==> config.mk <==
export PLATFORM = ihp-sg13g2
export DESIGN_NAME = boot_loader
export DESIGN_NICKNAME = d
export VERILOG_FILES = /design/src/rtl/boot_loader.sv
export SDC_FILE = /design/constraint.sdc
export NUM_CORES = 1
export LEC_CHECK = 0
export ABC_CLOCK_PERIOD_IN_PS = 3970
export BUFFER_PORTS_ARGS = -buffer_cell sg13g2_buf_2
export CORE_MARGIN = 22
export CORE_UTILIZATION = 33
export CTS_CLUSTER_DIAMETER = 150
export DETAILED_ROUTE_END_ITERATION = 8
export PLACE_DENSITY = 0.57
export SLEW_MARGIN = 10
export SYNTH_ARGS = -nofsm -noshare
export SYNTH_HDL_FRONTEND = slang
export SYNTH_SLANG_ARGS = --single-unit
==> constraint.sdc <==
create_clock -name clock -period 3.97 [get_ports clock]
set_clock_uncertainty 0.2 [all_clocks]
set_input_delay 1.191 -clock clock [delete_from_list [all_inputs] [get_ports clock]]
set_output_delay 1.191 -clock clock [all_outputs]
set_load 0.01 [all_outputs]
==> src/rtl/boot_loader.sv <==
// Serial frame loader: parses SYNC/ADDR/LEN/DATA/CHK byte records from a UART
// stream and writes 16-bit words to memory, holding the CPU off while a frame is open.
module boot_loader #(
  parameter int          ADDRESS_WIDTH  = 16,
  parameter int          TIMEOUT_CYCLES = 65535,
  parameter logic [7:0]  SYNC_BYTE      = 8'hA5
) (
  input  logic                     clock,
  input  logic                     reset,
  input  logic                     rx_valid,
  input  logic [7:0]               rx_data,
  output logic                     mem_write_enable,
  output logic [ADDRESS_WIDTH-1:0] mem_write_address,
  output logic [15:0]              mem_data_out,
  output logic                     cpu_hold,
  output logic                     busy,
  output logic                     done,
  output logic                     error
);

  typedef enum logic [2:0] {
    S_IDLE, S_ADDR_HI, S_ADDR_LO, S_LEN_HI, S_LEN_LO, S_DATA_HI, S_DATA_LO, S_CHECK
  } state_t;

  // Idle counter holds values 0 .. TIMEOUT_CYCLES-1; expiry is detected at the last value.
  localparam int TW = (TIMEOUT_CYCLES < 2) ? 1 : $clog2(TIMEOUT_CYCLES);
  localparam logic [TW-1:0] TMO_LAST = TW'(TIMEOUT_CYCLES - 1);

  state_t r_state;
  state_t w_state_next;

  logic [15:0]              r_addr;
  logic [7:0]               r_len_hi;
  logic [15:0]              r_ptr;
  logic [15:0]              r_cnt;
  logic [7:0]               r_hi;
  logic [7:0]               r_sum;
  logic [TW-1:0]            r_tmo;
  logic                     r_we;
  logic [ADDRESS_WIDTH-1:0] r_waddr;
  logic [15:0]              r_wdata;
  logic                     r_done;
  logic                     r_error;
  logic                     r_busy;

  logic       w_timeout;
  logic       w_sync;
  logic [7:0] w_sum_add;
  logic       w_we_next;
  logic       w_done_next;
  logic       w_error_next;

  assign w_timeout = (r_state != S_IDLE) && !rx_valid && (r_tmo == TMO_LAST);
  assign w_sync    = (r_state == S_IDLE) && rx_valid && (rx_data == SYNC_BYTE);
  assign w_sum_add = r_sum + rx_data;

  always_ff @(posedge clock or posedge reset) begin
    if (reset) r_state <= S_IDLE;
    else       r_state <= w_state_next;
  end

  always_comb begin
    w_state_next = r_state;
    if (w_timeout) begin
      w_state_next = S_IDLE;
    end else if (rx_valid) begin
      case (r_state)
        S_IDLE:    if (rx_data == SYNC_BYTE) w_state_next = S_ADDR_HI;
        S_ADDR_HI: w_state_next = S_ADDR_LO;
        S_ADDR_LO: w_state_next = S_LEN_HI;
        S_LEN_HI:  w_state_next = S_LEN_LO;
        S_LEN_LO:  w_state_next = ({r_len_hi, rx_data} == 16'h0000) ? S_CHECK : S_DATA_HI;
        S_DATA_HI: w_state_next = S_DATA_LO;
        S_DATA_LO: w_state_next = (r_cnt == 16'h0001) ? S_CHECK : S_DATA_HI;
        S_CHECK:   w_state_next = S_IDLE;
        default:   w_state_next = S_IDLE;
      endcase
    end
  end

  always_comb begin
    w_we_next    = (r_state == S_DATA_LO) && rx_valid;
    w_done_next  = (r_state == S_CHECK) && rx_valid && (w_sum_add == 8'h00);
    w_error_next = r_error;
    if (w_sync)
      w_error_next = 1'b0;
    if (w_timeout || ((r_state == S_CHECK) && rx_valid && (w_sum_add != 8'h00)))
      w_error_next = 1'b1;
  end

  always_ff @(posedge clock or posedge reset) begin
    if (reset) begin
      r_addr   <= '0;
      r_len_hi <= '0;
      r_ptr    <= '0;
      r_cnt    <= '0;
      r_hi     <= '0;
      r_sum    <= '0;
      r_tmo    <= '0;
      r_we     <= 1'b0;
      r_waddr  <= '0;
      r_wdata  <= '0;
      r_done   <= 1'b0;
      r_error  <= 1'b0;
      r_busy   <= 1'b0;
    end else begin
      r_we    <= w_we_next;
      r_done  <= w_done_next;
      r_error <= w_error_next;
      r_busy  <= (w_state_next != S_IDLE);

      if (r_state == S_IDLE || rx_valid || w_timeout) r_tmo <= '0;
      else                                             r_tmo <= r_tmo + 1'b1;

      if (w_sync)
        r_sum <= 8'h00;
      else if (rx_valid && r_state != S_IDLE)
        r_sum <= w_sum_add;

      if (rx_valid) begin
        case (r_state)
          S_ADDR_HI: r_addr[15:8] <= rx_data;
          S_ADDR_LO: r_addr[7:0]  <= rx_data;
          S_LEN_HI:  r_len_hi     <= rx_data;
          S_LEN_LO: begin
            r_cnt <= {r_len_hi, rx_data};
            r_ptr <= r_addr;
          end
          S_DATA_HI: r_hi <= rx_data;
          S_DATA_LO: begin
            r_wdata <= {r_hi, rx_data};
            r_waddr <= r_ptr[ADDRESS_WIDTH-1:0];
            r_ptr   <= r_ptr + 16'h0001;
            r_cnt   <= r_cnt - 16'h0001;
          end
          default: ;
        endcase
      end
    end
  end

  assign mem_write_enable  = r_we;
  assign mem_write_address = r_waddr;
  assign mem_data_out      = r_wdata;
  assign cpu_hold          = r_busy;
  assign busy              = r_busy;
  assign done              = r_done;
  assign error             = r_error;

endmodule

======== Word-level counts from Yosys, hierarchy flattened ========
Index checks and enable logic that the tools add are counted.
storage, ports and cells
  register bits after elaboration ......... 127
  bits in latches ......................... 0
  memory bits (writable) .................. 0
  memory bits (read-only) ................. 0
  logic and storage cells ................. 70
  memories ................................ 0
cells by class
  add/subtract/negate cells ............... 4
  multipliers ............................. 0
  divide/modulo/power cells ............... 0
  magnitude comparators ................... 0
  eq/ne operators ......................... 10
  shift operators ......................... 0
  multiplexer cells ....................... 13
  bitwise operators ....................... 0
  reduce and logical (&&, ||, !) cells .... 28
operator list
  cell                   number
  $pmux 16 s2            2
  $add 16x1->16 const B  2
  $pmux 3 s8             1
  $eq 16x1->1 const B    1
  $eq 16x16->1 const B   1
  $logic_not 16->1       1
  $mux 16                1
  $mux 8                 2
  $sub 16x1->16 const B  1
  $eq 3x3->1 const B     4
  $reduce_and 2->1       6
  $logic_and 1x1->1      9
  $mux 3                 3
  $add 8x8->8            1
  $eq 8x8->1 const B     1
  $logic_not 8->1        1
  $reduce_bool 8->1      1
  $eq 3x2->1 const B     2
  $reduce_bool 2->1      3
  $reduce_bool 3->1      2
  $mux 2                 2
  $eq 3x1->1 const B     1
  $logic_not 3->1        1
  $logic_or 1x1->1       3
  other kinds (2)        3

======== Longest topological paths before layout ========
Gate-level depths: netlist of run 1.
  depth after elaboration ................. 6
  depth in mapped cells ................... 10
  gate-level depth less buffers ........... 8

======== Least setup slack after synthesis of run 1 ========
OpenSTA, ideal clock, no wires.
  path type ............................... in2reg
  start ................................... input rx_data[2]
  end ..................................... register r_error (netlist: error)
  arrival ................................. 2.168 ns
  required time ........................... 3.649 ns
  setup slack ............................. 1.481 ns
  stages on the path ...................... 9
  path buffers ............................ 1
  cell sequence ........................... buf_1 inv_1 o21ai_1 nand4_1 and4_1 xnor2_1 nor4_2 a21oi_1 nand2b_1
on the way
  cells in the longest elaborated chain, start to end .. 5
  elaborated cells between the ends (all ways) .. 8
  those cells by class .................... add/sub: 1; eq/ne: 1; mux: 1; reduce/logical: 5
RTL lines
  element                                      line  RTL
  start, declared                              11    input logic [7:0] rx_data,
  $add 8x8->8                                  55    assign w_sum_add = r_sum + rx_data;
  $reduce_bool 8->1                            87    if (w_timeout || ((r_state == S_CHECK) && rx_valid && (w_sum_add != 8'h00)))
  $logic_and 1x1->1                            87
  $logic_or 1x1->1                             87
  $mux 1 or $reduce_bool 2->1 (tied branches)  n/a
  end signal, assigned                         109   r_error <= w_error_next;
  end, declared                                43    logic r_error;
Several ways; a longest one is shown, not always the timed one.
A chain may end at the register's enable or synchronous reset.

======== Worst setup path after layout of run 1 ========
  start ................................... input rx_data[1]
  end ..................................... register r_error (netlist: error)
The elaborated chain is that of the path after synthesis.

==> flow_summary_export.csv, run 1 <==
group,metric,value,unit
timing,fin_tns_setup,0,ns
timing,drv_fanout,1,
placement,preCtsSetupSlack,1.10,ns
timing,tightest_slew,0.790,ns
drt,drtPass1Iterations,4,
finish,drive_above_1_share,14.6,%
finish,syn_to_final_growth,17.1,%
setup_path,r2r_setup_slack,1.95,ns
run,maxCapViolCount,0,
global_routing,grt_pass1_vias,5117,
hold_path,hold_class,"flop to flop",
logic_synthesis,netlist_area,0.0115,mm2
finish,final_cell_mix,"127 x dfrbpq_1, 70 x o21ai_1, 61 x mux2_1, 60 x buf_1, 52 x nor2_1",
logic_synthesis,syn_inst,632,
clocking,cts_made_buffers,49,
drt,viasPerCell,6.67,
clocking,htree_levels,5,
setup_path,cp-start-kind,"input port",
logic_synthesis,ys_types,35,
clocking,clk_pin_slew_worst_paths,0.02,ns
logic_synthesis,synth_nets,643,
die,initial_core_util,33.3,%
drt,route.metal3.wl,10.1,mm
finish,n_fill_cell,2075,
setup_path,worstRegToRegCells,7,
drt,ant_nets,0,
timing,period_share,63.1,%
logic_synthesis,syn_avg_cell_area,18.2,um2
timing,hold_violations,0,
timing,period_minus_slack,2.50,ns
clocking,cts_tree,"built",
logic_synthesis,ys_seq_area_share,54.2,%
die,die-area,0.0531,mm2
setup_path,critPathKind,"input port to flop",
global_routing,track_usage,5.64,%
drt,drt_iter0_markers,268,
global_routing,antenna_found_initial,0,
pwr,ir_drop,0.00770,V
finish,final_util,38.9,%
clocking,hold_buffers,0,
status,violations,"fanout limit",
timing,fmax,399,MHz
drt,drt_wl_total,22.1,mm
status,status,"complete, but fails checks",
drt,route.detailed.drc,0,
clocking,cts_setup_buffers,0,
drt,wl_metal2,11.4,mm
clocking,cts_max_path_buffers,3,
finish,diodes,0,
die,die_h,230,um
global_routing,overflow,0,
die,nWellTaps,0,
timing,setup_viol,0,
timing,fin_ws,1.47,ns
setup_path,crit_required,4.02,ns
clocking,cts-root-buf,"buf_8",
timing,relSlewSlack,68.5,%
setup_path,critPathArrivalTime,2.55,ns
die,core_area,0.0345,mm2
pwr,powerDensity,414,mW/mm2
setup_path,timing.rr.end,"r_ptr[14]",
clocking,cts_resized,0,
placement,port_buffers,47,
logic_synthesis,yosys_warnings,1,
clocking,insertion_delay,0.37,ns
timing,rsz0062_at_grt,"no",
global_routing,grt_max_degree,17,
pwr,power.leakage,1410,nW
placement,dp_cells,692,
drt,wire_per_inst,29.8,um
logic_synthesis,synthFlopType,"dfrbpq_1",
clocking,clock_sinks,127,
die,fp-row-count,49,
drt,vias,4946,
die,die_w,230,um
setup_path,end_kind,"flop",
finish,fin_nets,754,
timing,drv_slew,0,
die,ios,48,
setup_path,crit_path_end,"error",
logic_synthesis,synth_seq_cells,127,
finish,mostFrequentLayoutCell,"dfrbpq_1",
setup_path,cp-startpoint,"rx_data[1]",
finish,final_cells,742,
placement,gp_congestion,0.496,
setup_path,r2r_start,"r_ptr[2]",
global_routing,grt_first_pass_wirelength,35.0,mm
setup_path,worstPathMaxFanout,7,
drt,route.metal4.wl,562,um
placement,dp_hpwl,16.2,mm
==> per-layer routing <==
layer,GRT usage (%),share of wire [%]
Metal2,13.8,52
Metal3,9.24,46
Metal4,0,2.5
Metal5,0,0.13
==> cell families after synthesis <==
kind of cell | Yosys count | share of synthesized area, %
DFF | 127 | 54.2
muxes | 61 | 9.65
AOI/OAI and AO/OA | 139 | 11.9
and+or+nand+nor | 201 | 15.5
xor gates and xnor gates | 30 | 3.80
buffers and inverters | 74 | 4.87
==> cell type report <==
class                      instances  area [um2]  share of cell area, %
timing repair buffer             107         862                   6.42
multi-input combinational        431        4690                   34.9
sequential                       127        6220                   46.3
inverter                          27         147                   1.09
clock buffer                      49        1500                   11.2
clock inverter                     1        5.44                 0.0405
==> through the flow <==
| step | hold slack, ns | power (W) | area, um2 |
|---|---|---|---|
| floorplan | 0.0633 | 0.00353 | 11500 |
| global placement | 0.0739 | 0.00387 | 11900 |
| detailed placement | 0.0804 | 0.00391 | 11900 |
| CTS | 0.0872 | 0.00559 | 13400 |
| global route | 0.105 | 0.00582 | 13400 |
| finish | 0.0875 | 0.00556 | 13400 |
==> critical path, stage by stage <==
cell,delay [ns]
buf_2,0.11
buf_1,0.17
o21ai_1,0.10
o21ai_1,0.21
nand4_1,0.15
and4_1,0.14
xnor2_1,0.12
nor4_2,0.18
a21oi_1,0.09
nand2b_1,0.08
==> power breakdown <==
part	switching, W	total (W)	internal [W]
registers	0.000269	0.00274	0.00247
logic	0.000605	0.00115	0.000545
clock network	0.000474	0.00167	0.00119
total	0.00135	0.00556	0.00421
==> synthesized netlist by cell type (3+ instances only) <==
| cell | instances | share of area [%] |
|---|---|---|
| nor4_1 | 10 | 0.95 |
| nand2_1 | 46 | 2.9 |
| nand4_1 | 10 | 0.95 |
| nor2b_1 | 8 | 0.63 |
| and4_1 | 3 | 0.38 |
| a21o_1 | 13 | 1.4 |
| nand3_1 | 22 | 1.7 |
| a21oi_1 | 33 | 2.6 |
| dfrbpq_1 | 127 | 54 |
| mux2_1 | 61 | 9.6 |
| or2_1 | 4 | 0.32 |
| inv_1 | 27 | 1.3 |
| or3_1 | 3 | 0.33 |
| buf_8 | 3 | 0.62 |
| and2_1 | 11 | 0.87 |
| o21ai_1 | 70 | 5.5 |
| a221oi_1 | 3 | 0.38 |
| nor2_1 | 52 | 3.3 |
| xnor2_1 | 18 | 2.3 |
| xor2_1 | 12 | 1.5 |
| buf_2 | 4 | 0.32 |
| and3_1 | 3 | 0.33 |
| a22oi_1 | 17 | 1.6 |
| nor3_1 | 11 | 0.87 |
| nor3_2 | 3 | 0.43 |
| nand2b_1 | 8 | 0.63 |
| buf_1 | 38 | 2.4 |
==> state kept, by name (all words and copies together), names as in the netlist, 16 cells and up <==
name	flops
r_ptr	16
mem_write_address	16
r_tmo	16
r_cnt	16
r_addr	16
mem_data_out	16
==> how the worst min path moves through the flow <==
stage               from        end  slack (ns)  cells past startpoint
6_report       r_addr[0]  r_addr[0]        0.09                      2
5_1_grt        r_addr[0]  r_addr[0]        0.10                      2
4_1_cts        r_addr[0]  r_addr[0]        0.09                      2
3_5_place_dp   r_addr[0]  r_addr[0]        0.08                      2
3_3_place_gp   r_addr[0]  r_addr[0]        0.07                      2
2_1_floorplan  r_addr[0]  r_addr[0]        0.06                      2
Note: power is estimated with default switching activity, not from simulation.
==> run 2: changes to the inputs <==
- ABC_CLOCK_PERIOD_IN_PS: 3970 -> 2300
- PLACE_DENSITY: 0.57 -> 0.59
- clock period: 3.97 -> 2.3 ns (I/O delays scaled with it)
==> run 2 against run 1 <==
  * Combinational power increased by 72%
  * Wire length decreased by 3.0%
  * Critical endpoint unchanged
  * Worst hold slack improved by 0.0043 ns
  * Sequential share of layout area decreased by 0.52 points
  * Sequential power increased by 72%
  * The flow still finishes with violations (fanout limit)
  * Global-route usage decreased by 0.19 points
  * Register-to-register slack got worse by 1.4 ns
==> flow_summary_export.csv, run 2 (synthesized netlist as in run 1, its figures left out) <==
group,metric,value,unit
finish,syn_to_final_growth,18.4,%
setup_path,crit_required,2.34,ns
clocking,htree_levels,5,
pwr,p_sw_share,23.8,%
global_routing,grt_first_pass_wirelength,33.8,mm
drt,drtPass1Iterations,4,
die,nWellTaps,0,
hold_path,hold_class,"flop to flop",
clocking,clock_sinks,127,
clocking,cts_tree,"built",
pwr,p_int,0.00728,W
timing,rsz0062_at_grt,"no",
drt,drt_wl_total,21.5,mm
drt,vias,4823,
pwr,power.leakage,1400,nW
drt,wire_per_inst,28.3,um
run,maxCapViolCount,0,
timing,relSlewSlack,83.8,%
status,status,"complete, but fails checks",
drt,wl_metal2,11.3,mm
timing,fin_hold_ws,0.0918,ns
finish,final_area,0.0136,mm2
timing,fin_tns_setup,0,ns
global_routing,grt_max_degree,17,
setup_path,critPathKind,"input port to flop",
clocking,cts_resized,0,
clocking,cts_max_path_buffers,3,
placement,port_buffers,47,
die,core_area,0.0345,mm2
global_routing,antenna_found_initial,0,
timing,drv_slew,0,
die,die-area,0.0531,mm2
finish,mostFrequentLayoutCell,"dfrbpq_1",
timing,period_share,82.3,%
global_routing,track_usage,5.45,%
placement,dp_hpwl,15.8,mm
clocking,cts_setup_buffers,0,
status,violations,"fanout limit",
clocking,cts_made_buffers,49,
timing,drv_fanout,1,
timing,setup_viol,0,
drt,route.metal3.wl,9.81,mm
die,die_h,230,um
timing,fmax,528,MHz
setup_path,worstPathMaxFanout,7,
pwr,combPwrFrac,20.7,%
pwr,p_clk_share,30.0,%
drt,viasPerCell,6.35,
timing,hold_violations,0,
placement,gp_congestion,0.481,
drt,route.metal4.wl,358,um
pwr,power.switching,0.00227,W
drt,drt_iter0_markers,248,
timing,period_minus_slack,1.89,ns
pwr,ir_drop,0.0204,V
pwr,powerDensity,704,mW/mm2
die,fp-row-count,49,
finish,final_cells,759,
drt,ant_nets,0,
finish,diodes,0,
placement,dp_cells,709,
setup_path,end_kind,"flop",
global_routing,overflow,0,
die,initial_core_util,33.3,%
die,die_w,230,um
finish,drive_above_1_share,15.3,%
pwr,power_frac_seq,49.3,%
finish,n_fill_cell,2101,
setup_path,critPathArrivalTime,1.93,ns
die,ios,48,
finish,fin_nets,771,
clocking,insertion_delay,0.37,ns
clocking,cts-root-buf,"buf_8",
placement,placed_cell_area,0.0121,mm2
setup_path,cp-start-kind,"input port",
drt,dr.max_layer_used,"Metal5",
global_routing,grt_pass1_vias,5047,
finish,final_cell_mix,"127 x dfrbpq_1, 70 x o21ai_1, 70 x buf_1, 61 x mux2_1, 53 x buf_2",
drt,route.detailed.drc,0,
clocking,hold_buffers,0,
timing,tightest_slew,0.406,ns
clocking,clk_pin_slew_worst_paths,0.02,ns
[run 2: final timing paths]
kind,from,to,slack [ns],cells past startpoint
setup / recovery,rx_data[1],error,0.41,9
hold / removal,r_addr[0],r_addr[0],0.09,2
setup reg to reg,r_ptr[2],r_ptr[15],0.51,8
hold reg to reg,r_addr[0],r_addr[0],0.09,2
max in group asynchronous,reset,mem_write_enable,0.97,4
min in group asynchronous,reset,r_sum[3],0.38,2
[run 2: layout make-up]
type / count / area [um2] / area share [%]
multi-input cells: 431 / 4690 / 34.5
repair buffers: 124 / 1010 / 7.45
flip-flops and latches: 127 / 6220 / 45.8
clock buffers: 49 / 1500 / 11.1
inverters: 27 / 149 / 1.10
clock inverters: 1 / 5.44 / 0.0401
[run 2: per-stage QoR]
stage | utilization [%] | total power [W] | setup WS (ns)
final | 39.4 | 0.00956 | 0.408
after global routing | 39.4 | 0.0100 | 0.279
after CTS | 39.4 | 0.00963 | 0.442
after detailed placement | 35.0 | 0.00673 | 0.0672
after global placement | 35.0 | 0.00671 | 0.0915
after floorplan | - | 0.00607 | 0.0898
[run 2: critical path, cell delays in order]
cell,delay (ns)
buf_2,0.11
a22oi_1,0.13
o21ai_1,0.24
nand4_1,0.16
and4_1,0.14
xnor2_1,0.11
nor4_2,0.18
a21oi_1,0.09
nand2b_1,0.08
[run 2: metal layers]
layer / GRT usage (%) / vias to the layer above
Metal3: 9.06 / 71
Metal5: 0 / -
Metal1: - / 2549
Metal2: 13.2 / 2201
Metal4: 0 / 2
[run 2: power by group through the flow]
stage | sequential, W | combinational [W] | clock [W]
global route | 0.00482 | 0.00221 | 0.00301
floorplan | 0.00463 | 0.00145 | 0
CTS | 0.00473 | 0.00200 | 0.00290
finish | 0.00471 | 0.00198 | 0.00287
global placement | 0.00475 | 0.00197 | 0
detailed placement | 0.00475 | 0.00198 | 0
